==> config.mk <==
export PLATFORM = asap7
export DESIGN_NAME = cp0_exception_controller
export DESIGN_NICKNAME = d
export VERILOG_FILES = /design/src/rtl/cp0_exception_controller.sv
export SDC_FILE = /design/constraint.sdc
export NUM_CORES = 1
export LEC_CHECK = 0
export BUFFER_PORTS_ARGS = -buffer_cell BUFx3_ASAP7_75t_R
export CORE_UTILIZATION = 30
export CORNER = BC
export CTS_BUF_LIST = BUFx16f_ASAP7_75t_R
export DETAILED_ROUTE_END_ITERATION = 16
export SYNTH_ARGS = -nofsm -noshare
export SYNTH_HDL_FRONTEND = slang
export SYNTH_SLANG_ARGS = --single-unit
==> constraint.sdc <==
# times in ps, capacitances in fF
create_clock -name clock -period 290 [get_ports clock]
set_input_delay 58 -clock clock [delete_from_list [all_inputs] [get_ports clock]]
set_output_delay 58 -clock clock [all_outputs]
set_load 0.5 [all_outputs]
==> src/rtl/cp0_exception_controller.sv <==
// Coprocessor-0 exception controller: Status/Cause/EPC/Count/Compare, interrupt and timer logic.
// Latency: MTC0, exception and ERET update state one cycle after commit; read_data is combinational.
// No backpressure: every commit is accepted in its cycle; lower-priority events in that cycle are dropped.

package cp0_pkg;

    typedef struct packed {
        logic [4:0]  register;
        logic [2:0]  select;
        logic        write_enabled;
        logic [31:0] write_data;
    } wb_to_cp0_t;

    typedef struct packed {
        logic [8:0]  zero_31_23;
        logic        bev;
        logic [5:0]  zero_21_16;
        logic [7:0]  im;
        logic [5:0]  zero_7_2;
        logic        exl;
        logic        ie;
    } status_t;

    typedef struct packed {
        logic        bd;
        logic        ti;
        logic [13:0] zero_29_16;
        logic [5:0]  hardware_interrupt;
        logic [1:0]  software_interrupt;
        logic        zero_7;
        logic [4:0]  exc_code;
        logic [1:0]  zero_1_0;
    } cause_t;

endpackage

module cp0_exception_controller
    import cp0_pkg::*;
#(
    parameter logic [31:0] EXCEPTION_VECTOR = 32'hBFC00380,
    parameter logic [31:0] STATUS_RESET     = 32'h00400000
) (
    input  logic        clock,
    input  logic        reset,
    input  wb_to_cp0_t  wb_to_cp0,
    input  logic [4:0]  read_register,
    input  logic [2:0]  read_select,
    output logic [31:0] read_data,
    input  logic        exception_valid,
    input  logic [4:0]  exception_code,
    input  logic [31:0] exception_pc,
    input  logic        exception_in_delay_slot,
    input  logic        eret_valid,
    input  logic [5:0]  hardware_interrupt,
    output logic        interrupt_pending,
    output logic        flush,
    output logic [31:0] flush_target,
    output status_t     status,
    output cause_t      cause,
    output logic [31:0] epc
);

    localparam logic [4:0] REG_COUNT   = 5'd9;
    localparam logic [4:0] REG_COMPARE = 5'd11;
    localparam logic [4:0] REG_STATUS  = 5'd12;
    localparam logic [4:0] REG_CAUSE   = 5'd13;
    localparam logic [4:0] REG_EPC     = 5'd14;

    status_t     status_q;
    cause_t      cause_q;
    logic [31:0] epc_q;
    logic [31:0] count_q;
    logic [31:0] compare_q;
    logic        tick_q;
    logic        flush_q;
    logic [31:0] flush_target_q;

    // MTC0 only takes effect when no exception or ERET commits in the same cycle.
    logic        mtc0_en;
    logic        wr_count;
    logic        wr_compare;
    logic        wr_status;
    logic        wr_cause;
    logic        wr_epc;
    logic        timer_hit;
    logic [7:0]  irq_lines;

    assign mtc0_en    = wb_to_cp0.write_enabled & ~exception_valid & ~eret_valid;
    assign wr_count   = mtc0_en && wb_to_cp0.register == REG_COUNT   && wb_to_cp0.select == 3'd0;
    assign wr_compare = mtc0_en && wb_to_cp0.register == REG_COMPARE && wb_to_cp0.select == 3'd0;
    assign wr_status  = mtc0_en && wb_to_cp0.register == REG_STATUS  && wb_to_cp0.select == 3'd0;
    assign wr_cause   = mtc0_en && wb_to_cp0.register == REG_CAUSE   && wb_to_cp0.select == 3'd0;
    assign wr_epc     = mtc0_en && wb_to_cp0.register == REG_EPC     && wb_to_cp0.select == 3'd0;

    // A Compare of zero disables the timer match.
    assign timer_hit  = (count_q == compare_q) && (compare_q != 32'd0);

    // Line 7 is shared between hardware interrupt 5 and the timer, as on MIPS32.
    assign irq_lines  = {cause_q.hardware_interrupt[5] | cause_q.ti,
                         cause_q.hardware_interrupt[4:0],
                         cause_q.software_interrupt};

    assign interrupt_pending = status_q.ie & ~status_q.exl & (|(irq_lines & status_q.im));

    assign flush        = flush_q;
    assign flush_target = flush_target_q;
    assign status       = status_q;
    assign cause        = cause_q;
    assign epc          = epc_q;

    // MFC0 read mux over registered state; unmapped addresses read zero.
    always_comb begin
        read_data = 32'd0;
        if (read_select == 3'd0) begin
            case (read_register)
                REG_COUNT:   read_data = count_q;
                REG_COMPARE: read_data = compare_q;
                REG_STATUS:  read_data = status_q;
                REG_CAUSE:   read_data = cause_q;
                REG_EPC:     read_data = epc_q;
                default:     read_data = 32'd0;
            endcase
        end
    end

    // All CP0 state: timer, interrupt sampling, commits and flush generation.
    always_ff @(posedge clock) begin
        if (reset) begin
            status_q       <= STATUS_RESET;
            cause_q        <= '0;
            epc_q          <= 32'd0;
            count_q        <= 32'd0;
            compare_q      <= 32'd0;
            tick_q         <= 1'b0;
            flush_q        <= 1'b0;
            flush_target_q <= 32'd0;
        end else begin
            cause_q.hardware_interrupt <= hardware_interrupt;

            // Count advances every other cycle; a Count write restarts the phase.
            if (wr_count) begin
                count_q <= wb_to_cp0.write_data;
                tick_q  <= 1'b0;
            end else begin
                tick_q <= ~tick_q;
                if (tick_q) begin
                    count_q <= count_q + 32'd1;
                end
            end

            // A Compare write acknowledges the timer and beats a same-cycle match.
            if (wr_compare) begin
                compare_q  <= wb_to_cp0.write_data;
                cause_q.ti <= 1'b0;
            end else if (timer_hit) begin
                cause_q.ti <= 1'b1;
            end

            flush_q <= exception_valid | eret_valid;

            if (exception_valid) begin
                // Nested exceptions keep the original return point.
                if (!status_q.exl) begin
                    epc_q      <= exception_in_delay_slot ? exception_pc - 32'd4 : exception_pc;
                    cause_q.bd <= exception_in_delay_slot;
                end
                cause_q.exc_code <= exception_code;
                status_q.exl     <= 1'b1;
                flush_target_q   <= EXCEPTION_VECTOR;
            end else if (eret_valid) begin
                status_q.exl   <= 1'b0;
                flush_target_q <= epc_q;
            end else begin
                if (wr_status) begin
                    status_q.im  <= wb_to_cp0.write_data[15:8];
                    status_q.exl <= wb_to_cp0.write_data[1];
                    status_q.ie  <= wb_to_cp0.write_data[0];
                end
                if (wr_cause) begin
                    cause_q.software_interrupt <= wb_to_cp0.write_data[9:8];
                end
                if (wr_epc) begin
                    epc_q <= wb_to_cp0.write_data;
                end
            end
        end
    end

endmodule
==> results.txt, run 1 <==
TritonCTS built the clock tree. The cell that appears most often on the critical path is BUFx3. The warning count from the yosys run is 1. The number of iterations in the first detailed-routing pass came out at 4. The simple logic cell fraction of the synthesized area came out at 0.250. The post-cts repair resize count is 0. The post-detailed-route count of antenna-violating nets is 0. The share of the cycle needed by the critical path after routing came out at 0.966. At the later pin of the worst-skew pair, clock insertion delay measures between 40 and 50 ps.

The critical path required time is between 200 and 250 ps. Among all flip-flop cells after synthesis, the most frequent one is DFFHQNx1. The number of setup violations in the final report came out at 0. The global placer's final weighted congestion came out at 0.615.

Entering global routing, the biggest net connects 67 pins. The via density per instance is 7.81. The total overflow left after global routing is 0.

For the worst setup path, the data arrival time is 222 ps. The top cell types in the final layout, fill and taps aside, are BUFx3 (249), DFFHQNx1 (155), INVx1 (128), NAND2x1 (121), OA211x2 (107). In this run the critical register-to-register path is captured at count_q[27]. The main combinational cell family by area after synthesis is compound AO/OA/AOI/OAI gates. The path depth of the worst reg2reg path came out at 6. The mapped netlist covers between 100 and 150 sq um. The class of the worst hold path is in2reg. After clock tree synthesis, the setup repair step added 0 buffers. The standard cell core area came out at about 460 sq um. The top fanout value on the critical path is 13. The number of distinct library cells after synthesis is 36. The overall via count from detail_route came out at 11900.

The signal on the critical path passes through BUFx3, AND4x1, NAND2x1, BUFx3, OA222x2, NOR2x1, BUFx3. The total wire length after detailed routing came out at 4730 microns. The tree built by TritonCTS fans out to ~160 sinks.

The critical path in this run is classified as in2out. The maximum ir drop on the vdd rail came out at 5.59 mV. For the final routed database, the setup TNS stands at 0 ps. The count of final max-slew check failures is 0.

The area share of xor/xnor cells in the synthesized design is 0.0713. The timing endpoint of the critical path is read_data[24]. The relative slew slack came out at 0.498. The share of synthesized registers carrying an async set or reset came out at 0.

The full die area is 558 sq um. The worst stage delay on the critical path is 45 ps. The startpoint identified for the worst register-to-register timing path is count_q[11].

Power spread over the standard cell area amounts to between 10000 and 15000 nW/um^2. The post-detailed-route DRC marker count is 0. The number of fill cells in the layout came out at 2240. The worst clock skew came out at 5.60 ps.

The horizontal die dimension is 23.6 microns. In the global route stage, overall resource usage came out at 0.0990. The post-route minimum period is 280 ps. The via count of the first global-routing pass came to 10500.

At the end of the flow the core is filled with cells to 0.368. The element type at the critical path start is an input pin. The largest individual stage delay along the critical path comes from the cell AND4x1. The HPWL after detailed placement is 3710 microns. The worst setup path is captured at a primary output. The final net count is 1450. The cell at the root of the clock tree is BUFx16f. The first-pass GRT wire length is around 6600 microns. A synthesized cell averages 0.121 sq um. The starting utilization of the core area came out at 0.305. The compound-gate portion of the synthesized area came out at 0.252. The flow ran to the end, and the final reports show no timing, DRC or antenna violations. The number of hold violations in the final report came out at 0. The leakage power of the design is 0.117 uW. The number of inserted diodes is 0. The row count came out at 79. The count of input and output buffers is 219. Buffers inserted during clock tree synthesis total 17. Of the total synthesized cell area, the portion taken by full adders, half adders and majority gates is 0. The synthesized instance count came out at 1159. The area growth from synthesis to layout is 20.4%. The peak clock frequency supported by timing is between 3 and 4 GHz.

For this run, the register share of the synthesized area comes to 0.322. The worst reg-to-reg setup slack came out at 40 ps. Across the run, the number of max-cap violations was 0.

Setup repair after global routing left no endpoint under its margin. The vertical die dimension came out at 23.6 microns. The most critical setup path has its startpoint at read_register[0]. The leading cell type in the layout, fill and taps excluded is BUFx3. The share of final-layout standard cells stronger than drive strength 1 is 0.451. The transition time of the tightest slew-check pin came out at 161 ps. The number of buffers inserted for hold repair after clock tree synthesis came out at 0. The mean routed wirelength per cell is 3.10 microns.

The synthesized design contains between 150 and 200 register bits. The top-level port count came out at around 260. The clock passes through at most 2 buffers. The detailed router finished its first iteration with 378 violations. The depth of the CTS H-tree is 4. Clock-pin slew was measured on the worst setup and hold paths at approximately 10 ps.
metal layers:
metal	vias to the layer above	routed length [microns]	global-route usage
M5	0	177	0.0264
M7	-	0	0
M1	4361	-	-
M6	0	0	0
M3	861	2080	0.179
M2	6520	1850	0.230
M4	163	626	0.0525
cell families (layout without fill, tap and decap cells):
kind of cell,Yosys count,after routing
other cells,2,39
compound gates,307,307
xor+xnor,62,62
simple gates,383,383
buf+inv,250,420
flops,155,155
how the worst min path moves through the flow:
stage	from	cells after the start	end	slack [ps]
floorplan	epc[20]	1	epc[20]	44
global placement	flush_target[20]	2	flush_target[20]	51
detailed placement	flush_target[30]	2	flush_target[30]	51
finish	hardware_interrupt[1]	2	cause[11]	20
global route	hardware_interrupt[2]	2	cause[12]	15
CTS	hardware_interrupt[1]	2	cause[11]	15
worst max-delay path: cells and delay by family:
family	cells	cell delay, ps
AOI/OAI and AO/OA	1	29
buffers and inverters	3	58
and+or+nand+nor	3	69
synthesized netlist by cell type (26+ instances only):
| library cell | number | area [sq um] |
|---|---|---|
| OR2x2 | 28 | 2.45 |
| NAND2x1 | 121 | 10.6 |
| DFFHQNx1 | 155 | 45.2 |
| OR4x1 | 32 | 3.27 |
| OR3x1 | 54 | 4.72 |
| XOR2x2 | 39 | 6.25 |
| OA211x2 | 107 | 12.5 |
| AO21x1 | 56 | 4.90 |
| INVx1 | 129 | 5.64 |
| AND2x2 | 42 | 3.67 |
| OA21x2 | 62 | 6.33 |
| NOR2x1 | 43 | 3.76 |
| BUFx2 | 114 | 8.31 |
| AND3x1 | 26 | 2.27 |
stage by stage:
stage	setup slack (ps)	instance area [sq um]	std cells	power, uW	hold WS, ps
floorplan	42.5	142	1196	1080	43.8
global placement	16.7	161	1492	1210	51.5
detailed placement	13.8	161	1492	1210	51.4
CTS	13.9	169	1524	2280	14.8
global route	5.63	169	1524	2320	15.2
finish	9.86	169	1524	2270	20.0
flip-flops by register name, indices dropped and copies added, names as in the netlist:
register	flops
flush	1
tick_q	1
status	10
count_q	32
flush_target	32
epc	32
cause	15
compare_q	32
power by group:
group          internal (uW)  total, uW  switching [uW]
clock network            657       1080             425
registers                840        870            30.6
logic                    166        320             154
final cells by class:
type,instances,area [sq um],area share
tie cells,39,1.71,0.0101
inverters,129,5.66,0.0335
clock inverters,12,1.78,0.0105
clock buffers,20,6.42,0.0380
multi-input cells,752,80.4,0.476
repair buffers,259,23.2,0.138
flip-flops and latches,155,45.2,0.267
well taps,158,4.61,0.0273
Note: power is estimated with default switching activity, not from simulation.
==> run 2, diff against run 1 <==
--- a/config.mk
+++ b/config.mk
@@ -10,6 +10,7 @@
 export CORNER = BC
 export CTS_BUF_LIST = BUFx16f_ASAP7_75t_R
 export DETAILED_ROUTE_END_ITERATION = 16
+export RECOVER_POWER = 25
 export SYNTH_ARGS = -nofsm -noshare
 export SYNTH_HDL_FRONTEND = slang
 export SYNTH_SLANG_ARGS = --single-unit
==> results.txt, run 2 (synthesis gave the netlist of run 1 again) <==
The run finished with clean final reports. The share of the core filled with cells in the final layout came out at 0.366. The relative slew slack came out at 0.155.

The total wire length after detailed routing is 4750 microns. STA classifies the critical path endpoint as a primary output. Excluding fillers, the count of instances in the completed layout stands at 1524. Across the whole layout, storage elements account for ~45 sq um.

CTS placed an instance of BUFx16f at the clock tree root. The combinational power share is 0.140. The final net count came out at 1450. The horizontal die dimension came out at 23.6 microns. The number of inserted diodes came out at 0. In this run the worst path has a maximum fanout of 13.

The floorplan has 79 rows. The worst-case IR drop observed on VDD is 5.61 mV. For this run, the total global-route usage over all layers was measured as 0.0990. The via count of the first global-routing pass came out at 10500. The first routing iteration left 370 violations. The mean routed wirelength per cell is 3.11 microns. Of the total power, registers draw 0.383. In the layout the commonest cells are BUFx3 (220), DFFHQNx1 (155), INVx1 (129), NAND2x1 (121), OA211x2 (107).

For this configuration, the core starts out at a cell density of 0.305. Measured in cells, the most critical reg-to-reg path has a length of 6. The area added between synthesis and finish is 19.9%. The critical path runs through a total of 7 cells. The number of fill cells in the layout is 2251.

After clock tree synthesis, the repair step resized 0 gates. Grouping stages by cell kind, the critical path spends the most delay in simple AND/OR/NAND/NOR gates. The first global-routing pass estimated 6630 microns of wire. The data arrival time at the worst-slack endpoint came out at 222 ps. By instance count, the cell type seen most on the critical path is BUFx3.

The number of iterations in the first detailed-routing pass is 4. Dividing the final minimum period by the clock period gives 0.966. The count of clock tree sinks is between 150 and 200.

The overall via count from detail_route came out at 12000. At the pin with the least slew margin, the transition time is 270 ps. The cell area after placement came out at between 150 and 200 sq um.

The overall power of the completed layout came out at 2270 uW. The number of buffers and inverters on the critical path is 3. The full die area is 558 sq um. The number of clock buffers inserted by TritonCTS came out at 17.

The number of buffers inserted for hold repair after clock tree synthesis is 0. The aggregate global routing overflow is 0. The relative contribution of the clock network to total power is 0.477. Setup repair after global routing left no endpoint under its margin.

The signal on the critical path passes through BUFx3, AND4x1, NAND2x1, BUFx3, OA222x2, NOR2x1, BUFx3. The worst stage delay on the critical path is 45 ps. The internal portion of the total power is 1660 uW. The via density per instance is 7.86. The depth of the CTS H-tree came out at 4. The insertion delay of the later-clocked pin in the worst-skew pair is 50 ps.

The clock-pin slew on the worst setup and hold paths is between 10 and 15 ps. The clock passes through at most 2 buffers. The peak clock frequency supported by timing is 3.57 GHz.

The setup TNS is 0 ps. The vertical die dimension came out at 23.6 microns. The number of max-capacitance violations reported is 0. The power per cell area came out at about 13000 nW/um^2. In the routed design, unresolved DRC markers number 0. Port buffering added about 220 buffers. The net switching share of the total power is 0.269. Across the routed clock network, the largest skew measured is 6.66 ps. The congestion estimate from routability-driven global placement came to 0.615. The number of setup violations in the final report is 0. The post-detailed-route count of antenna-violating nets is 0. The count of final max-slew check failures came out at 0.

The smallest clock period supported by the final layout is computed as 280 ps. The standard cell core area came out at 460 sq um. The HPWL after detailed placement is 3710 microns. The tightest min-delay check is of the in2reg type.

The post-route cell area is 168 sq um. The number of cells on the worst hold path came out at 2. The total placed cells including tap cells is 1492.

The top-level port count is 259. TritonCTS built the clock tree. The net switching power came out at around 610 uW. The critical path required time came out at 232 ps. The leakage power of the design is 0.116 uW. The critical path's slowest cell is AND4x1. Entering global routing, the biggest net connects 67 pins. The share of final-layout standard cells stronger than drive strength 1 came out at 0.450. The library cell used most frequently in the layout, excluding fill and tap cells, is BUFx3.

The area taken by multi-input logic gates came out at 80.4 sq um. The number of buffers inserted to repair setup after CTS is 0. The worst setup path is of the in2out kind.

The number of hold violations in the final report is 0. The element type at the critical path start is an input pin.
## run 2: changes by cell type in the layout (fill, tap and decap cells not counted)
cell,change
BUFx2,+33
BUFx3,-29
BUFx6f,-4
INVx1,+1
INVx2,-1
## run 2: cell type report
type | instances | area share
Tie cell | 39 | 0.0101
Clock inverter | 12 | 0.0106
Clock buffer | 20 | 0.0381
Inverter | 129 | 0.0335
Multi-Input combinational cell | 752 | 0.478
Timing Repair Buffer | 259 | 0.134
Tap cell | 158 | 0.0274
Sequential cell | 155 | 0.269
## run 2: metal layers
| layer | routed length (microns) | vias to the layer above | track usage | share of wire |
|---|---|---|---|---|
| M2 | 1840 | 6517 | 0.230 | 0.39 |
| M1 | - | 4361 | - | - |
| M6 | 0 | 0 | 0 | 0 |
| M7 | 0 | - | 0 | 0 |
| M4 | 636 | 162 | 0.0525 | 0.13 |
| M3 | 2090 | 932 | 0.179 | 0.44 |
| M5 | 173 | 0 | 0.0264 | 0.036 |
## run 2: power by group through the flow
| stage | registers [uW] | clock network (uW) | logic (uW) |
|---|---|---|---|
| after floorplan | 883 | 0 | 202 |
| after global placement | 894 | 0 | 317 |
| after detailed placement | 893 | 0 | 317 |
| after CTS | 871 | 1090 | 319 |
| after global routing | 871 | 1110 | 331 |
| final | 870 | 1080 | 318 |
## run 2: final timing paths
check	slack (ps)	endpoint	startpoint
worst max-delay path	10	read_data[24]	read_register[0]
worst min-delay path	20	cause[11]	hardware_interrupt[1]
worst max register to register	39	count_q[12]	count_q[1]
worst min register to register	52	flush_target[10]	flush_target[10]
## run 2: through the flow
stage	setup WS, ps	hold WS (ps)
after global routing	5.63	15.2
after global placement	16.7	51.5
final	9.98	19.9
after floorplan	42.5	43.8
after detailed placement	13.8	51.4
after CTS	13.9	14.8
==> run 3, diff against run 2 <==
--- a/config.mk
+++ b/config.mk
@@ -5,11 +5,11 @@
 export SDC_FILE = /design/constraint.sdc
 export NUM_CORES = 1
 export LEC_CHECK = 0
-export BUFFER_PORTS_ARGS = -buffer_cell BUFx3_ASAP7_75t_R
 export CORE_UTILIZATION = 30
 export CORNER = BC
 export CTS_BUF_LIST = BUFx16f_ASAP7_75t_R
 export DETAILED_ROUTE_END_ITERATION = 16
+export DONT_BUFFER_PORTS = 1
 export RECOVER_POWER = 25
 export SYNTH_ARGS = -nofsm -noshare
 export SYNTH_HDL_FRONTEND = slang
==> results.txt, run 3 (synthesis gave the netlist of run 1 again) <==
The depth of the CTS H-tree came out at 4. The share of final-layout standard cells stronger than drive strength 1 came out at 0.339. The tree built by TritonCTS fans out to 155 sinks. The critical path is of the in2out type.

The data arrival time at the worst-slack endpoint came out at ~200 ps. The worst clock skew is between 9 and 10 ps. The M2 layer wirelength in the final routing came out at 1690 microns. The tightest min-delay check is of the in2reg type. The clock-pin slew on the worst setup and hold paths is 10 ps. Of the available clock period, the critical path in the final layout requires 0.882. In the layout the commonest cells are DFFHQNx1 (155), INVx1 (129), NAND2x1 (121), OA211x2 (107), OA21x2 (62). The post-cts repair resize count is 0. The global placer's final weighted congestion is 0.607. The overall fraction of global-route tracks in use came out at 0.0981. The maximum ir drop on the vdd rail is 8.66 mV. Across the run, the number of max-cap violations was 0.

The standard cell core area came out at roughly 460 sq um. The deepest clock path buffer count came out at 2. Clock tree synthesis inserted a total of 17 buffers. Of all nets on the critical path, the largest fanout is 24. The full die area is 558 sq um. The count of input and output buffers is 0.

Summed over all cells, the static leakage comes to 0.0985 uW. Data on the critical path is required at its endpoint by ~230 ps. STA classifies the critical path startpoint as an input pin.

The floorplan step set the die width to 23.6 microns. The first global-routing pass estimated around 6400 microns of wire. The total wire length after detailed routing came out at roughly 4600 microns. The number of setup violations in the final report is 0. The share of the core filled with cells in the final layout came out at 0.323.

The via density per instance is 8.57. The starting DRC count in detailed routing came out at roughly 340. The via count of the first global-routing pass was between 9000 and 10000. The run finished with clean final reports.

The count of final max-slew check failures is 0. The final net count came out at 1222. Leaving out fill and tap cells, the most frequent cell in the layout is DFFHQNx1. The wire length on M3 is 2020 microns. The worst hold slack is 4.87 ps.

The overall via count from detail_route came out at 11100. The pre-antenna-repair detailed-routing pass consisted of 4 iterations. The routed design uses around 700 microns of M4 wire. The relative slew slack is 0.538. STA classifies the critical path endpoint as a primary output. For this run, design rule violations remaining after detail routing come to 0. Derived from the worst setup path, the maximum achievable clock frequency is 3.91 GHz. After routing, the total negative slack on setup checks comes to 0 ps. The aggregate global routing overflow came out at 0.

The number of hold violations in the final report is 0. Setup repair after global routing left no endpoint under its margin. The top-level port count came out at 259. After detailed routing, the average wire length per cell comes to 3.58 microns. The area added between synthesis and finish came out at 5.74%. The post-route minimum period is about 260 ps. The insertion delay of the later-clocked pin in the worst-skew pair is between 50 and 60 ps. The starting utilization of the core area came out at 0.305.

The floorplan step set the die height to 23.6 microns. Detailed placement finished with a half-perimeter wire length of 3610 microns. For this design the ratio of total power to cell area is approximately 14000 nW/um^2.

The transition time of the tightest slew-check pin is between 100 and 150 ps. The tree is rooted in a BUFx16f. The row count came out at 79. The post-detailed-route count of antenna-violating nets is 0. The largest net degree at the start of global routing is between 60 and 70.

The number of inserted diodes came out at 0. TritonCTS built the clock tree.
==> run 3: what timing repair did <==
item                                   in CTS  in global routing
endpoints found under the hold margin       0                  2
hold buffers                                0                  1
setup buffers                               0                  0
==> run 3: layout make-up <==
| cell class | count | area (sq um) |
|---|---|---|
| tie cells | 39 | 1.71 |
| fillers | 2055 | 311 |
| repair buffers | 31 | 2.86 |
| multi-input cells | 752 | 80.4 |
| clock buffers | 20 | 6.42 |
| inverters | 129 | 5.64 |
| flip-flops and latches | 155 | 45.2 |
| clock inverters | 11 | 1.56 |
| well taps | 158 | 4.61 |
==> run 3: routing by layer <==
metal  GRT usage  up-vias  share of wire
M1             -     3902              -
M2         0.215     6071           0.36
M3         0.174      941           0.44
M4        0.0625      186           0.15
M5        0.0341        4          0.051
M6             0        0        0.00022
M7             0        -              0
==> run 3: worst paths after layout <==
path | endpoint | cells past startpoint | slack, ps | start
hold reg to reg | flush_target[15] | 2 | 53 | flush_target[15]
setup reg to reg | count_q[27] | 6 | 44 | count_q[16]
hold / removal | epc[23] | 1 | 5 | reset
setup / recovery | read_data[20] | 5 | 34 | read_register[1]
==> run 3: stage by stage <==
| stage | instance area [sq um] | instances | power (uW) | setup slack [ps] |
|---|---|---|---|---|
| 5_1_grt | 148 | 1295 | 2170 | 33.6 |
| 6_report | 148 | 1295 | 2130 | 34.1 |
| 3_5_place_dp | 141 | 1263 | 1090 | 25.2 |
| 4_1_cts | 148 | 1294 | 2130 | 44.0 |
| 2_1_floorplan | 142 | 1196 | 1080 | 42.5 |
| 3_3_place_gp | 141 | 1263 | 1090 | 25.8 |
==> run 3: worst max-delay path, cell delays in order <==
cell and delay (ps):
INVx1 29, OR3x1 19, BUFx3 23, OA222x2 41
NOR2x1 9
==> run 3: power breakdown <==
part / leakage [uW] / switching, uW / internal (uW)
logic: 0.0660 / 98.6 / 99.1
registers: 0.0253 / 29.7 / 840
clock network: 0.00721 / 411 / 651
total: 0.0985 / 539 / 1590
